<file path="src/rtl/tone_meter_pkg.sv">
// Shared constants for the tone meter and the music player: note frequencies,
// the indexed note table and the widths of the hz/note codes.
package tone_meter_pkg;

  localparam int HZ_W       = 12;
  localparam int NOTE_W     = 5;
  localparam int NOTE_COUNT = 24;

  // Note frequencies in Hz, rounded to the nearest integer
  localparam logic [HZ_W-1:0] NO_VOICE = 12'd0;
  localparam logic [HZ_W-1:0] _4C  = 12'd262;
  localparam logic [HZ_W-1:0] _4CS = 12'd277;
  localparam logic [HZ_W-1:0] _4D  = 12'd294;
  localparam logic [HZ_W-1:0] _4DS = 12'd311;
  localparam logic [HZ_W-1:0] _4E  = 12'd330;
  localparam logic [HZ_W-1:0] _4F  = 12'd349;
  localparam logic [HZ_W-1:0] _4FS = 12'd370;
  localparam logic [HZ_W-1:0] _4G  = 12'd392;
  localparam logic [HZ_W-1:0] _4GS = 12'd415;
  localparam logic [HZ_W-1:0] _4A  = 12'd440;
  localparam logic [HZ_W-1:0] _4AS = 12'd466;
  localparam logic [HZ_W-1:0] _4B  = 12'd494;
  localparam logic [HZ_W-1:0] _5C  = 12'd523;
  localparam logic [HZ_W-1:0] _5CS = 12'd554;
  localparam logic [HZ_W-1:0] _5D  = 12'd587;
  localparam logic [HZ_W-1:0] _5DS = 12'd622;
  localparam logic [HZ_W-1:0] _5E  = 12'd659;
  localparam logic [HZ_W-1:0] _5F  = 12'd698;
  localparam logic [HZ_W-1:0] _5FS = 12'd740;
  localparam logic [HZ_W-1:0] _5G  = 12'd784;
  localparam logic [HZ_W-1:0] _5GS = 12'd831;
  localparam logic [HZ_W-1:0] _5A  = 12'd880;
  localparam logic [HZ_W-1:0] _5AS = 12'd932;
  localparam logic [HZ_W-1:0] _5B  = 12'd988;

  // Note code -> Hz. Index 0 is silence; entries past 24 are padding so that a
  // full 5-bit code indexes the table without a range check.
  localparam logic [HZ_W-1:0] NOTE_HZ [0:31] = '{
    NO_VOICE,
    _4C, _4CS, _4D, _4DS, _4E, _4F, _4FS, _4G, _4GS, _4A, _4AS, _4B,
    _5C, _5CS, _5D, _5DS, _5E, _5F, _5FS, _5G, _5GS, _5A, _5AS, _5B,
    NO_VOICE, NO_VOICE, NO_VOICE, NO_VOICE, NO_VOICE, NO_VOICE, NO_VOICE
  };

  function automatic logic [HZ_W-1:0] abs_diff(input logic [HZ_W-1:0] a,
                                               input logic [HZ_W-1:0] b);
    return (a >= b) ? (a - b) : (b - a);
  endfunction

endpackage

</file>
<file path="src/rtl/note_quantizer.sv">
// Maps a measured frequency onto the nearest note code by scanning the note
// table one entry per cycle. Also owns the hz/note/stable result registers so
// that all of them change together with the done pulse.
module note_quantizer
  import tone_meter_pkg::*;
#(
  parameter int LO_HZ = 250,
  parameter int HI_HZ = 1020
) (
  input  logic              clk,
  input  logic              rst,
  input  logic              start,
  input  logic [HZ_W-1:0]   meas_hz,
  output logic [NOTE_W-1:0] note,
  output logic [HZ_W-1:0]   hz,
  output logic              done,
  output logic              stable
);

  localparam logic [1:0] IDLE = 2'd0;
  localparam logic [1:0] SCAN = 2'd1;
  localparam logic [1:0] DONE = 2'd2;

  localparam logic [HZ_W-1:0]   LO_LIM   = HZ_W'(LO_HZ);
  localparam logic [HZ_W-1:0]   HI_LIM   = HZ_W'(HI_HZ);
  localparam logic [NOTE_W-1:0] LAST_IDX = NOTE_W'(NOTE_COUNT);

  logic [1:0]        state;
  logic [HZ_W-1:0]   meas_q;
  logic [HZ_W-1:0]   best_diff;
  logic [NOTE_W-1:0] best_idx;
  logic [NOTE_W-1:0] idx;
  logic [HZ_W-1:0]   diff;
  logic [NOTE_W-1:0] new_note;

  assign diff     = abs_diff(meas_q, NOTE_HZ[idx]);
  assign new_note = ((meas_q < LO_LIM) || (meas_q > HI_LIM)) ? '0 : best_idx;

  // Scan FSM: strict less-than keeps the lower index on a tie; results and the
  // done pulse are registered on leaving DONE so they appear together.
  always_ff @(posedge clk or posedge rst) begin
    if (rst) begin
      state     <= IDLE;
      meas_q    <= '0;
      best_diff <= '1;
      best_idx  <= '0;
      idx       <= '0;
      note      <= '0;
      hz        <= '0;
      done      <= 1'b0;
      stable    <= 1'b0;
    end else begin
      done <= 1'b0;
      case (state)
        IDLE: begin
          if (start) begin
            meas_q    <= meas_hz;
            best_diff <= '1;
            best_idx  <= '0;
            idx       <= NOTE_W'(1);
            state     <= SCAN;
          end
        end
        SCAN: begin
          if (diff < best_diff) begin
            best_diff <= diff;
            best_idx  <= idx;
          end
          if (idx == LAST_IDX) begin
            state <= DONE;
          end else begin
            idx <= idx + NOTE_W'(1);
          end
        end
        DONE: begin
          note   <= new_note;
          hz     <= meas_q;
          stable <= (new_note == note) && (new_note != '0);
          done   <= 1'b1;
          state  <= IDLE;
        end
        default: state <= IDLE;
      endcase
    end
  end

endmodule

</file>
<file path="src/rtl/tone_meter.sv">
// Gated frequency counter for a square-wave tone: counts synchronized rising
// edges over a fixed window, converts the count to Hz and hands it to the note
// quantizer.
module tone_meter
  import tone_meter_pkg::*;
#(
  parameter int CLK_HZ     = 100_000_000,
  parameter int GATE_SHIFT = 2,
  parameter int LO_HZ      = 250,
  parameter int HI_HZ      = 1020
) (
  input  logic              clk,
  input  logic              rst,
  input  logic              tone_in,
  output logic [HZ_W-1:0]   hz,
  output logic [NOTE_W-1:0] note,
  output logic              valid,
  output logic              stable
);

  localparam int GATE_CYCLES = CLK_HZ >> GATE_SHIFT;
  localparam int GW          = $clog2(GATE_CYCLES);
  localparam logic [GW-1:0] GATE_LAST = GW'(GATE_CYCLES - 1);

  logic [2:0]      sync_q;
  logic            rise;
  logic [GW-1:0]   gate_cnt;
  logic            wrap;
  logic [9:0]      edge_cnt;
  logic [9:0]      cap_cnt;
  logic            latch_q;
  logic [HZ_W-1:0] meas_hz;

  assign rise    = sync_q[1] & ~sync_q[2];
  assign wrap    = (gate_cnt == GATE_LAST);
  assign meas_hz = {2'b00, cap_cnt} << GATE_SHIFT;

  // Two-flop synchronizer plus a delayed copy for rising-edge detection
  always_ff @(posedge clk or posedge rst) begin
    if (rst) sync_q <= '0;
    else     sync_q <= {sync_q[1:0], tone_in};
  end

  // Free-running gate window counter
  always_ff @(posedge clk or posedge rst) begin
    if (rst)       gate_cnt <= '0;
    else if (wrap) gate_cnt <= '0;
    else           gate_cnt <= gate_cnt + GW'(1);
  end

  // Saturating edge counter; an edge on the wrap cycle opens the next window
  always_ff @(posedge clk or posedge rst) begin
    if (rst) begin
      edge_cnt <= '0;
      cap_cnt  <= '0;
      latch_q  <= 1'b0;
    end else begin
      latch_q <= wrap;
      if (wrap) begin
        cap_cnt  <= edge_cnt;
        edge_cnt <= {9'd0, rise};
      end else if (rise && (edge_cnt != '1)) begin
        edge_cnt <= edge_cnt + 10'd1;
      end
    end
  end

  note_quantizer #(
    .LO_HZ(LO_HZ),
    .HI_HZ(HI_HZ)
  ) u_quant (
    .clk    (clk),
    .rst    (rst),
    .start  (latch_q),
    .meas_hz(meas_hz),
    .note   (note),
    .hz     (hz),
    .done   (valid),
    .stable (stable)
  );

endmodule

</file>
<file path="config.mk">
export PLATFORM = asap7
export DESIGN_NAME = tone_meter
export DESIGN_NICKNAME = d
export VERILOG_FILES = /design/src/rtl/tone_meter_pkg.sv /design/src/rtl/note_quantizer.sv /design/src/rtl/tone_meter.sv
export SDC_FILE = /design/constraint.sdc
export NUM_CORES = 1
export LEC_CHECK = 0
export BUFFER_PORTS_ARGS = -buffer_cell BUFx2_ASAP7_75t_R
export CAP_MARGIN = 20
export CORE_ASPECT_RATIO = 1.1
export CORE_UTILIZATION = 35
export CORNER = WC
export DETAILED_ROUTE_END_ITERATION = 7
export HOLD_SLACK_MARGIN = 12.0
export SLEW_MARGIN = 10
export SYNTH_ARGS = -nofsm -noshare
export SYNTH_HDL_FRONTEND = slang
export SYNTH_SLANG_ARGS = --single-unit
</file>
<file path="constraint.sdc">
# times in ps, capacitances in fF
create_clock -name clk -period 1375 [get_ports clk]
set_input_delay 137.5 -clock clk [delete_from_list [all_inputs] [get_ports clk]]
set_output_delay 137.5 -clock clk [all_outputs]
set_load 2 [all_outputs]
</file>
======== After elaboration in Yosys (flattened, before gate mapping) ========
Memory sizes are Yosys's and may differ from the RTL's.
Cells that the tools add are included.
storage, ports and cells
  flip-flop bits (word level) ............. 100
  bits in latches ......................... 0
  RAM bits ................................ 0
  ROM bits ................................ 384
  output and inout bits ................... 19
  memories ................................ 1
memory list
  memory           words  width  rd ports  clocked after memory_dff  wr ports  line                  source
  (no name shown)  32     12     1         0                         0         note_quantizer.sv:36  assign diff = abs_diff(meas_q, NOTE_HZ[idx]);
cells by class
  $add $sub $neg .......................... 5
  $mul .................................... 0
  divide/modulo/power cells ............... 0
  order comparisons ....................... 5
  eq/ne operators ......................... 10
  shifts and indexed selects .............. 0
  multiplexer cells ....................... 20
  bitwise operators ....................... 3
  reduce and logical (&&, ||, !) cells .... 11
operators by type and width
  kind                                                             count
  two-way mux 12 bit                                               5
  adder 25 x 1 -> 25 bit, second input constant                    1
  equality test 25 bit, second input constant                      1
  two-way mux 25 bit                                               1
  two-way mux 5 bit                                                5
  case mux 12 bit (2 select lines)                                 1
  subtractor 12 bit                                                2
  two-way mux 10 bit                                               2
  case mux 5 bit (2 select lines)                                  2
  >= comparator 12 bit                                             1
  greater-than comparator 12 x 10 -> 1 bit, second input constant  1
  less-than comparator 12 bit                                      1
  less-than comparator 12 x 8 -> 1 bit, second input constant      1
  adder 10 x 1 -> 10 bit, second input constant                    1
  inequality test 10 bit, second input constant                    1
  >= comparator 6 bit, second input constant                       1
  inverter 5 -> 6 bit                                              1
  AND reduction 3 bit                                              2
  adder 5 x 1 -> 5 bit, second input constant                      1
  equality test 5 bit                                              1
  equality test 5 bit, second input constant                       1
  nonzero test 5 bit                                               1
  two-way mux 2 bit                                                2
  inequality test 2 x 1 -> 1 bit, second input constant            2
  12 further kinds                                                 16

======== Depth between registers and ports, before layout ========
Gate-level depths: netlist (run 1).
  word-level depth ........................ 9
  depth in mapped cells ................... 20
  gate-level depth less buffers ........... 16

======== Modules after synthesis ========
A second synthesis (run 1) with hierarchy kept.
second synthesis, totals
  cell total of the unflattened synthesis .. 759
  area total of the unflattened synthesis .. 103.678 um2
by module, submodules not included
  module          times used  cells each  area each (um2)
  note_quantizer  1           538         69.124
  tone_meter      1           221         34.555

======== Worst setup path after synthesis (run 1) ========
OpenSTA, ideal clock, no wires.
  path type ............................... register to register
  start point ............................. register u_quant.idx[4]
  end point ............................... register u_quant.best_diff[1]
  library setup time ...................... 34.0 ps
  data arrival time ....................... 967.0 ps
  data required time ...................... 1,341.0 ps
  slack ................................... 374.0 ps
  stages on the path, launching flop included .. 20
  path buffers ............................ 4
  cells stage by stage .................... DFFASRHQNx1 > BUFx2 > BUFx2 > AND2x2 > AO21x1 > OA222x2 > OR2x2 > FAx1 > AO32x1 > OAI21x1 > OA21x2 > XNOR2x2 > OA211x2 > OR4x1 > OR4x1 > AO21x1 > BUFx3 > NAND3x2 > BUFx12f > OA21x2
on the way
  word-level cells in the longest chain between the ends .. 9
  elaborated cells on any way between the ends .. 13
  classes of those cells .................. add/sub: 2; order compare: 2; eq/ne: 1; mux: 5; bitwise: 1; reduce/logical: 1; memory: 1
RTL lines
  item                                                              line                  source
  start: declaration                                                note_quantizer.sv:32  logic [NOTE_W-1:0] idx;
  start signal: assignment                                          note_quantizer.sv:72  idx <= idx + NOTE_W'(1);
  inverter 5 -> 6 bit (not written as such) *                       note_quantizer.sv:36
  memory read (32 x 12 bit) *                                       n/a
  two-way mux 12 bit (not written as such) * (2 in a row)           note_quantizer.sv:36
  subtractor 12 bit / >= comparator 12 bit (equally long branches)  tone_meter_pkg.sv:47  return (a >= b) ? (a - b) : (b - a);
  two-way mux 12 bit *                                              tone_meter_pkg.sv:47
  less-than comparator 12 bit                                       note_quantizer.sv:65  if (diff < best_diff) begin
  inequality test 2 x 1 -> 1 bit (no source line)                   n/a
  AND reduction 3 bit (no source line)                              n/a
  end signal: assignment                                            note_quantizer.sv:66  best_diff <= diff;
  end: declaration                                                  note_quantizer.sv:30  logic [HZ_W-1:0] best_diff;
Mark *: on every way between the ends. The rest lies on a longest branch, timed or not. The select of a mux whose other input is x is not followed.
A chain may end at the register's enable or synchronous reset.

======== Worst setup path in the final report (run 1) ========
  start point ............................. register u_quant.idx[1]
  end point ............................... register u_quant.best_diff[10]
Same word-level chain as after synthesis.

==> results of run 1 <==
## critical path, stage by stage (launching register included)
cell,delay (ps)
DFFASRHQNx1,183
INVx1,109
AO21x1,57
AOI211x1,82
INVx3,39
NAND2x1,22
AO32x1,70
AO211x2,67
AO21x2,72
AO22x1,64
XNOR2x2,65
MAJx2,45
OA211x2,104
NAND3x2,101
OA21x2,59
## cells in the mapped netlist (18+ instances only)
master,instances
NAND2x1,61
AOI21x1,24
OR3x1,61
OA21x2,51
AND3x1,41
OAI21x1,34
BUFx2,39
AND2x2,59
OR4x1,18
INVx1,63
DFFASRHQNx1,100
AO21x1,37
OR2x2,22
NOR2x1,23
## registers in the layout (all words and copies together), names as in the netlist
register / cells
sync_q: 3
gate_cnt: 25
cap_cnt: 10
edge_cnt: 10
u_quant.done: 1
u_quant.hz: 10
u_quant.state: 2
u_quant.idx: 5
u_quant.note: 5
u_quant.meas_q: 10
u_quant.stable: 1
latch_q: 1
u_quant.best_diff: 12
u_quant.best_idx: 5
## routing by layer
layer	up-vias	share of wire [%]	GRT usage (%)
M7	-	0	0
M6	0	0	0
M5	0	1.0	0.8965
M4	28	5.5	1.137
M3	308	54	15.05
M2	4338	39	16.11
M1	2913	-	-
## per-stage QoR
stage | power (mW) | utilization, % | setup WS, ps | cells
after floorplan | 0.05357 | - | 374.0 | 904
after global placement | 0.05437 | 37.44 | 228.6 | 1017
after detailed placement | 0.05448 | 37.44 | 207.9 | 1017
after CTS | 0.09641 | 38.23 | 199.6 | 1033
after global routing | 0.09911 | 38.23 | 143.6 | 1033
final | 0.09510 | 38.23 | 188.6 | 1033
## final timing paths
check	endpoint	slack, ps	cells after the start
max	u_quant.best_diff[10]$_DFFE_PP1P_	189	14
min	sync_q[0]$_DFF_PP0_	29	1
max reg2reg	u_quant.best_diff[10]$_DFFE_PP1P_	189	14
min reg2reg	sync_q[2]$_DFF_PP0_	64	1
max in group asynchronous	u_quant.best_diff[7]$_DFFE_PP1P_	1043	3
min in group asynchronous	gate_cnt[1]$_DFF_PP0_	62	2
## cell type report
| type | count | area, µm² |
|---|---|---|
| tie | 102 | 4.461 |
| timing repair buffer | 30 | 2.202 |
| sequential | 100 | 37.91 |
| inverter | 65 | 2.931 |
| clock buffer | 9 | 0.9185 |
| multi-input combinational | 584 | 64.36 |
| tap | 136 | 3.966 |
| fill | 1514 | 191.1 |
| clock inverter | 7 | 1.516 |
## where the power goes
| part | internal [mW] | total (mW) | switching [mW] |
|---|---|---|---|
| Combinational | 0.00271 | 0.00837 | 0.00438 |
| Sequential | 0.0417 | 0.0447 | 0.00290 |
| Clock | 0.0135 | 0.0420 | 0.0284 |
| Total | 0.0579 | 0.0951 | 0.0357 |
## cell families (layout without fill, tap and decap cells)
group	Yosys count	count (layout)	synth area share (%)
AND/OR/NAND/NOR	313	313	26.10
AO/OA/AOI/OAI	232	232	26.98
buffers and inverters	118	111	6.761
flip-flops	100	100	34.53
XOR/XNOR	31	31	4.529
adder cells (fa/ha/maj)	8	8	1.023
other	2	102	0.07969
==> flow_metrics.env, run 1 <==
export IMPL_io_buffers=19
export IMPL_max_freq_mhz=842.9
export IMPL_dpl_cell_area_um2=115.8
export IMPL_cp_max_fo=18
export IMPL_cts_root_buffer="BUFx4"
export IMPL_r2r_start="u_quant.idx[1]$_DFFE_PP0P_"
export IMPL_critPathLaunch="u_quant.idx[1]$_DFFE_PP0P_"
export IMPL_clock_sinks=100
export IMPL_synth_flop_cell="DFFASRHQNx1"
export IMPL_setup_violations=0
export IMPL_yosys_area_top_type="DFFASRHQNx1"
export IMPL_place_detailed_hpwl_um=1675
export IMPL_netlist_area_um2=109.8
export IMPL_post_route_period_util_pct=86.29
export IMPL_die_w_um=18.89
export IMPL_grt_max_degree=57
export IMPL_final_cell_mix="DFFASRHQNx1, TIEHIx1, INVx1"
export IMPL_async_flop_share_pct=100.0
export IMPL_numCtsBuffers=9
export IMPL_num_rows=68
export IMPL_drc_errors=0
export IMPL_ant_nets=0
export IMPL_finalCriticalPeriod_ps=1186
export IMPL_synth_warnings=1
export IMPL_finalWirelength_um=2214
export IMPL_ctsResizeCount=0
export IMPL_wl_per_cell_um=2.143
export IMPL_synth_area_top_cells="DFFASRHQNx1, NAND2x1, OR3x1"
export IMPL_path_class="register to register"
export IMPL_leakage_nw=1497
export IMPL_io_pins=22
export IMPL_avgSynthCellArea_um2=0.1365
export IMPL_seq_area_frac_synth_pct=34.53
export IMPL_grt_pass1_wl_um=3541
export IMPL_crit_required_ps=1447
export IMPL_viasPerCell=7.345
export IMPL_insertion_delay_ps=105
export IMPL_place_congestion=0.5896
export IMPL_outcome="complete, no violations"
export IMPL_pwr_density_cell_nw_per_um2=804.2
export IMPL_drt_initial_drc_count=193
export IMPL_start_kind="register"
export IMPL_hp_class="primary input to register"
export IMPL_core_area_um2=309.3
export IMPL_max_cap_violations=0
export IMPL_fin_setup_tns_ps=0
export IMPL_clk_path_buf_depth=2
export IMPL_hold_viol=0
export IMPL_syn2layout_area_growth_pct=7.730
export IMPL_endpoint_kind="register"
export IMPL_netlist_area_leader_share_pct=34.53
export IMPL_n_antenna_cell=0
export IMPL_first_pass_iters=4
export IMPL_tightestPinTransition_ps=236.1
export IMPL_m2Wirelength_um=873
export IMPL_m3_length_um=1195
export IMPL_die_area_um2=388.5
export IMPL_skew_ps=12.83
export IMPL_slew_headroom_pct=26.21
export IMPL_dieHeight_um=20.57
export IMPL_ys_ff_latch=100
export IMPL_dr_total_vias=7587
export IMPL_drive_gt1_share_pct=29.65
export IMPL_grt_pass1_vias=6839
export IMPL_whs_ps=28.59
export IMPL_design_area_um2=118.3
export IMPL_critical_path_arrival_ps=1258
export IMPL_synthCells=804
export IMPL_min_from="tone_in"
export IMPL_cts_hold_buf=0
export IMPL_cts_setup_buffers=0
export IMPL_rsz0062_at_grt="false"
export IMPL_clkTransAtPathRegs_ps=54
export IMPL_synth_cell_type_count=47
export IMPL_drv_slew=0
export IMPL_start_util_pct=35.49
export IMPL_wl_m4_um=122
export IMPL_ir_drop_mv=0.9350
export IMPL_tritoncts="done"
export IMPL_nNetsFinal=896
export IMPL_grt_use_total_pct=6.905
export IMPL_htree_levels=3
export IMPL_gr_total_overflow=0
No activity file was read; power rests on OpenSTA's default activity.
==> run 2, diff against run 1 <==
Settings changed: ABC_AREA set to 1, SLEW_MARGIN 10 to 0, SYNTH_HIERARCHICAL set to 1, SYNTH_MINIMUM_KEEP_SIZE set to 0.
==> run 2 against run 1 <==
  * Non-clock buffer count up 1
  * Area after synthesis up 16%
  * First-iteration DRC count down 59%
  * Highest routed layer unchanged
  * Clock power down 6.0%
  * Clock skew down 3.4 ps
==> flow_metrics.env, run 2 <==
export IMPL_outcome="complete, no violations"
export IMPL_finalCriticalPeriod_ps=1169
export IMPL_syn2layout_area_growth_pct=7.746
export IMPL_busiest_layer="M3"
export IMPL_yosys_top_cells_count="INVx1, NAND2x1, NOR2x1"
export IMPL_setup_ws_ps=206.1
export IMPL_synth_cell_type_count=35
export IMPL_final_cell_mix="INVx1, NAND2x1, NOR2x1"
export IMPL_pre_cts_ws_ps=220.7
export IMPL_clock_sinks=104
export IMPL_swShare_pct=36.93
export IMPL_m3_usage_pct=14.89
export IMPL_nNetsFinal=1129
export IMPL_netlist_area_leader_share_pct=31.08
export IMPL_final_common_cell="INVx1"
export IMPL_clk_path_buf_depth=2
export IMPL_finalWirelength_um=2263
export IMPL_hold_viol=0
export IMPL_p_sw_mw=0.03518
export IMPL_ys_ff_latch=104
export IMPL_grt_use_m2_pct=14.21
export IMPL_die_area_um2=442.7
export IMPL_m3_length_um=1259
export IMPL_skew_ps=9.391
export IMPL_place_detailed_hpwl_um=1845
export IMPL_drv_slew=0
export IMPL_drc_errors=0
export IMPL_place_congestion=0.5780
export IMPL_num_rows=73
export IMPL_leakage_nw=1674
export IMPL_synth_flop_cell="DFFASRHQNx1"
export IMPL_wl_m4_um=82
export IMPL_p_int_mw=0.05842
export IMPL_hp_class="primary input to register"
export IMPL_insertion_delay_ps=102
export IMPL_p_comb_share_pct=11.8
export IMPL_max_freq_mhz=855.5
export IMPL_utilization_pct=38.34
export IMPL_path_class="register to register"
export IMPL_gr_total_overflow=0
export IMPL_cts_root_buffer="BUFx4"
export IMPL_ir_drop_mv=0.4197
export IMPL_start_kind="register"
export IMPL_max_flop_register="gate_cnt"
export IMPL_grt_max_degree=40
export IMPL_netlist_area_um2=126.9
export IMPL_synth_most_common_cell="INVx1"
export IMPL_numCtsBuffers=9
export IMPL_htree_levels=3
export IMPL_design_power_total_mw=0.09528
export IMPL_core_area_um2=356.6
export IMPL_drt_initial_drc_count=79
export IMPL_synth_area_top_cells="DFFASRHQNx1, OAI21x1, NAND2x1"
export IMPL_slew_headroom_pct=21.92
export IMPL_seq_area_frac_synth_pct=31.08
export IMPL_post_route_period_util_pct=85.01
export IMPL_viasPerCell=6.308
export IMPL_crit_required_ps=1448
export IMPL_first_pass_iters=3
export IMPL_use_m4_pct=1.159
export IMPL_critical_path_arrival_ps=1242
export IMPL_async_flop_share_pct=100.0
export IMPL_drive_gt1_share_pct=17.42
export IMPL_tightestPinTransition_ps=249.8
export IMPL_fin_setup_tns_ps=0
export IMPL_endpoint_kind="register"
export IMPL_dpl_cell_area_um2=134.4
export IMPL_setup_violations=0
export IMPL_clkTransAtPathRegs_ps=51
export IMPL_die_w_um=20.15
export IMPL_dieHeight_um=21.97
export IMPL_dr_total_vias=8055
export IMPL_n_antenna_cell=0
export IMPL_grt_use_total_pct=6.485
export IMPL_grt_pass1_wl_um=3777
export IMPL_m2Wirelength_um=894
export IMPL_tritoncts="done"
export IMPL_ctsResizeCount=0
export IMPL_pwr_density_cell_nw_per_um2=697.0
export IMPL_start_util_pct=35.58
export IMPL_design_area_um2=136.7
export IMPL_rsz0062_at_grt="false"
export IMPL_pwr_share_seq_pct=46.7
export IMPL_ant_nets=0
export IMPL_cp_max_fo=13
export IMPL_synthCells=1015
export IMPL_cts_hold_buf=0
export IMPL_largest_reg_flops=25
export IMPL_synth_warnings=33
export IMPL_clkPwrFrac_pct=41.5
export IMPL_yosys_area_top_type="DFFASRHQNx1"
export IMPL_wl_per_cell_um=1.772
export IMPL_max_cap_violations=0
export IMPL_grt_pass1_vias=7637
export IMPL_avgSynthCellArea_um2=0.1250
export IMPL_fillers=1753
export IMPL_io_pins=22
export IMPL_cts_setup_buffers=0
export IMPL_io_buffers=21
run 2: final cells by class:
type	instances	area [µm²]	area share, %
Timing Repair Buffer	31	2.274	1.664
Tie cell	106	4.636	3.392
Inverter	169	7.669	5.611
Multi-Input combinational cell	705	76.14	55.70
Tap cell	146	4.257	3.115
Clock buffer	10	0.9914	0.7253
Sequential cell	104	39.42	28.84
Clock inverter	6	1.298	0.9493
run 2: path summary, 6_finish.rpt:
path	startpoint	slack [ps]	endpoint	cells past startpoint
worst max-delay path	u_quant/idx[0]$_DFFE_PP0P_	206	u_quant/best_idx[4]$_DFFE_PP0P_	22
worst min-delay path	tone_in	28	sync_q[0]$_DFF_PP0_	1
worst max register to register	u_quant/idx[0]$_DFFE_PP0P_	206	u_quant/best_idx[4]$_DFFE_PP0P_	22
worst min register to register	sync_q[0]$_DFF_PP0_	67	sync_q[1]$_DFF_PP0_	1
max in group asynchronous	rst	1084	u_quant/best_diff[0]$_DFFE_PP1P_	3
min in group asynchronous	rst	56	gate_cnt[5]$_DFF_PP0_	2
run 2: cell families (layout without fill, tap and decap cells):
kind of cell             after synthesis  count (layout)  synth area share [%]
AO/OA/AOI/OAI                        251             251                 21.56
buffers and inverters                203             216                 8.804
other                                  3             106                0.1034
adder cells (fa/ha/maj)                1               1                0.1034
flip-flops                           104             104                 31.08
XOR/XNOR                              32              32                 4.046
AND/OR/NAND/NOR                      421             421                 34.31
run 2: layer usage:
| metal | part of all wire, % | vias to the layer above |
|---|---|---|
| M1 | - | 3306 |
| M2 | 40 | 4516 |
| M3 | 56 | 202 |
| M4 | 3.6 | 31 |
| M5 | 1.1 | 0 |
| M6 | 0 | 0 |
| M7 | 0 | - |
run 2: worst max-delay path, cell delays in order, from the launching register on:
cell and delay (ps):
DFFASRHQNx1 195, BUFx2 92, XOR2x2 55, NAND2x1 21
NAND2x1 25, AOI21x1 51, INVx2 22, NAND2x1 48
NOR2x2 32, NAND2x1 43, NOR3x2 45, NOR2x2 49
NOR2x1 40, NAND2x1 42, NAND2x1 22, AOI21x1 45
NAND2x2 27, NOR2x1 26, AOI21x1 21, AOI21x1 77
BUFx2 94, NAND2x1 33, NAND2x2 24
run 2: through the flow:
stage,cells,hold WS [ps]
3_3_place_gp,1261,68.06
4_1_cts,1277,22.22
6_report,1277,27.57
3_5_place_dp,1261,68.12
2_1_floorplan,1118,67.23
5_1_grt,1277,14.59
run 2: power by group through the flow:
stage                     Clock [mW]  Combinational (mW)  Sequential (mW)
final                         0.0395              0.0112           0.0445
after global routing          0.0429              0.0120           0.0447
after CTS                     0.0407              0.0113           0.0446
after detailed placement           0              0.0113           0.0460
after global placement             0              0.0112           0.0460
after floorplan                    0              0.0125           0.0448
==> run 3, diff against run 2 <==
Settings changed: RECOVER_POWER set to 25, SLEW_MARGIN 0 to 30.
==> run 3 against run 2 <==
  * The run now ends with slew limit unresolved
  * Maximum frequency grew 3.5%
  * Core utilization grew 0.33 points
  * Hold slack improved by 0.51 ps
  * Cell count rose by 0.78%
  * Cell area increased by 0.86%
  * Die area stayed put
  * Flip-flop and latch count unchanged
  * Combinational power barely moved
  * Non-clock buffer count is 10 higher
  * Critical path depth unchanged
==> flow_metrics.env, run 3 (synthesized netlist as in run 2, its figures left out) <==
export IMPL_insertion_delay_ps=104
export IMPL_slowest_delay_ps=165
export IMPL_clock_sinks=104
export IMPL_numCtsBuffers=9
export IMPL_final_common_cell="INVx1"
export IMPL_finalWirelength_um=2275
export IMPL_critical_path_arrival_ps=1204
export IMPL_cts_root_buffer="BUFx4"
export IMPL_slowest_stage="DFFASRHQNx1"
export IMPL_worstPathCellList="INVx2 -> OAI21x1 -> INVx1 -> NAND2x1 -> AOI21x1 -> INVx2 -> NAND2x1 -> NOR2x2 -> NAND2x1 -> NOR3x2 -> NOR2x2 -> NOR2x1 -> NAND2x1 -> NAND2x1 -> AOI21x1 -> NAND2x2 -> NOR2x1 -> AOI21x1 -> AOI21x1 -> BUFx2 -> NAND2x1 -> NAND2x2"
export IMPL_start_util_pct=35.58
export IMPL_num_rows=73
export IMPL_cts_setup_buffers=0
export IMPL_grt_max_degree=40
export IMPL_place_detailed_hpwl_um=1878
export IMPL_tightestPinTransition_ps=512.9
export IMPL_clk_path_buf_depth=2
export IMPL_multi_input_area_um2=76.14
export IMPL_drv_slew=40
export IMPL_max_flop_register="gate_cnt"
export IMPL_endpoint_kind="register"
export IMPL_max_cap_violations=0
export IMPL_dieHeight_um=21.97
export IMPL_worstReg2RegEnd="u_quant/best_idx[4]$_DFFE_PP0P_"
export IMPL_largest_reg_flops=25
export IMPL_hp_class="primary input to register"
export IMPL_slew_headroom_pct=-60.29
export IMPL_post_route_period_util_pct=82.17
export IMPL_timing_critical_path_mode_cell="NAND2x1"
export IMPL_pwr_density_cell_nw_per_um2=691.6
export IMPL_place_inst=1271
export IMPL_drc_errors=0
export IMPL_cts_hold_buf=0
export IMPL_hold_viol=0
export IMPL_rr_worst_depth=22
export IMPL_wl_per_cell_um=1.768
export IMPL_gr_total_overflow=0
export IMPL_cp_top_family="simple AND/OR/NAND/NOR gates"
export IMPL_utilization_pct=38.67
export IMPL_fillers=1775
export IMPL_outcome="finished, violations left"
export IMPL_die_area_um2=442.7
export IMPL_min_to="sync_q[0]$_DFF_PP0_"
export IMPL_n_antenna_cell=0
export IMPL_rsz0062_at_grt="false"
export IMPL_crit_required_ps=1449
export IMPL_stdcell_count=1287
export IMPL_seqCellArea_um2=39.42
export IMPL_core_area_um2=356.6
export IMPL_whs_ps=28.08
export IMPL_htree_levels=3
export IMPL_path_class="register to register"
export IMPL_grt_pass1_vias=7648
export IMPL_setup_violations=0
export IMPL_drive_gt1_share_pct=17.97
export IMPL_holdPathStages=1
export IMPL_fin_setup_tns_ps=0
export IMPL_clkTransAtPathRegs_ps=53
export IMPL_first_pass_iters=3
export IMPL_die_w_um=20.15
export IMPL_ir_drop_mv=0.5203
export IMPL_rrSetupSlack_ps=245
export IMPL_ant_nets=0
export IMPL_skew_ps=9.684
export IMPL_io_pins=22
export IMPL_max_freq_mhz=885.0
export IMPL_leakage_nw=1708
export IMPL_nNetsFinal=1139
export IMPL_viasPerCell=6.341
export IMPL_pre_cts_ws_ps=255.5
export IMPL_path_buf_inv=4
export IMPL_drt_initial_drc_count=124
export IMPL_setup_ws_ps=245.1
export IMPL_r2r_start="u_quant/idx[4]$_DFFE_PP0P_"
export IMPL_dr_total_vias=8161
export IMPL_start_kind="register"
export IMPL_cp_max_fo=11
export IMPL_critPathLaunch="u_quant/idx[4]$_DFFE_PP0P_"
export IMPL_place_congestion=0.5780
export IMPL_min_from="tone_in"
export IMPL_grt_pass1_wl_um=3790
export IMPL_ctsResizeCount=0
export IMPL_finalCriticalPeriod_ps=1130
export IMPL_syn2layout_area_growth_pct=8.676
export IMPL_tritoncts="done"
export IMPL_failed_checks="slew limit"
export IMPL_final_cell_mix="INVx1, NAND2x1, NOR2x1"
export IMPL_grt_use_total_pct=6.511
export IMPL_io_buffers=21
==> run 3: cell count changes in the layout (fill, tap and decap cells not counted), sizes merged <==
cell | previous run | this run
BUF | 41 | 51
==> run 3: metrics by stage <==
stage / total power, mW / cell area, µm²
floorplan: 0.05729 / 131.4
detailed placement: 0.05749 / 135.6
global route: 0.09986 / 137.9
CTS: 0.09678 / 137.9
global placement: 0.05717 / 134.4
finish: 0.09536 / 137.9
==> run 3: how the worst max path moves through the flow <==
stage	end	slack, ps	cells after the start
2_1_floorplan	u_quant/best_diff[9]$_DFFE_PP1P_	453	23
3_3_place_gp	u_quant/best_idx[4]$_DFFE_PP0P_	230	22
3_5_place_dp	u_quant/best_idx[4]$_DFFE_PP0P_	256	22
4_1_cts	u_quant/best_idx[4]$_DFFE_PP0P_	244	22
5_1_grt	u_quant/best_idx[0]$_DFFE_PP0P_	193	22
6_report	u_quant/best_idx[4]$_DFFE_PP0P_	245	22
==> run 3: worst register-to-register path, stage by stage, from the launching register on <==
cell and delay (ps):
DFFASRHQNx1 165, INVx2 98, OAI21x1 48, INVx1 24
NAND2x1 24, AOI21x1 51, INVx2 22, NAND2x1 48
NOR2x2 32, NAND2x1 43, NOR3x2 46, NOR2x2 49
NOR2x1 40, NAND2x1 42, NAND2x1 23, AOI21x1 45
NAND2x2 28, NOR2x1 26, AOI21x1 21, AOI21x1 76
BUFx2 93, NAND2x1 35, NAND2x2 24
==> run 3: final cells by class <==
cell class              count  share of cell area, %
multi-input cells         705                  55.22
flip-flops and latches    104                  28.60
inverters                 169                  5.531
tie cells                 106                  3.363
well taps                 146                  3.088
repair buffers             41                  2.538
clock inverters             6                 0.9412
clock buffers              10                 0.7191
==> run 3: per-layer routing <==
layer / share of wire [%] / vias to the layer above / GRT usage [%] / routed length (µm)
M3: 56 / 220 / 14.91 / 1266
M6: 0 / 0 / 0 / 0
M5: 1.6 / 0 / 1.063 / 37
M7: 0 / - / 0 / 0
M4: 4.1 / 41 / 1.211 / 93
M2: 39 / 4575 / 14.08 / 879
M1: - / 3325 / - / -
==> run 3: power by group <==
| group | internal (mW) | total (mW) | switching, mW |
|---|---|---|---|
| Sequential | 0.0414 | 0.0445 | 0.00294 |
| Combinational | 0.00447 | 0.0115 | 0.00551 |
| Clock | 0.0127 | 0.0394 | 0.0267 |
| Total | 0.0586 | 0.0954 | 0.0351 |
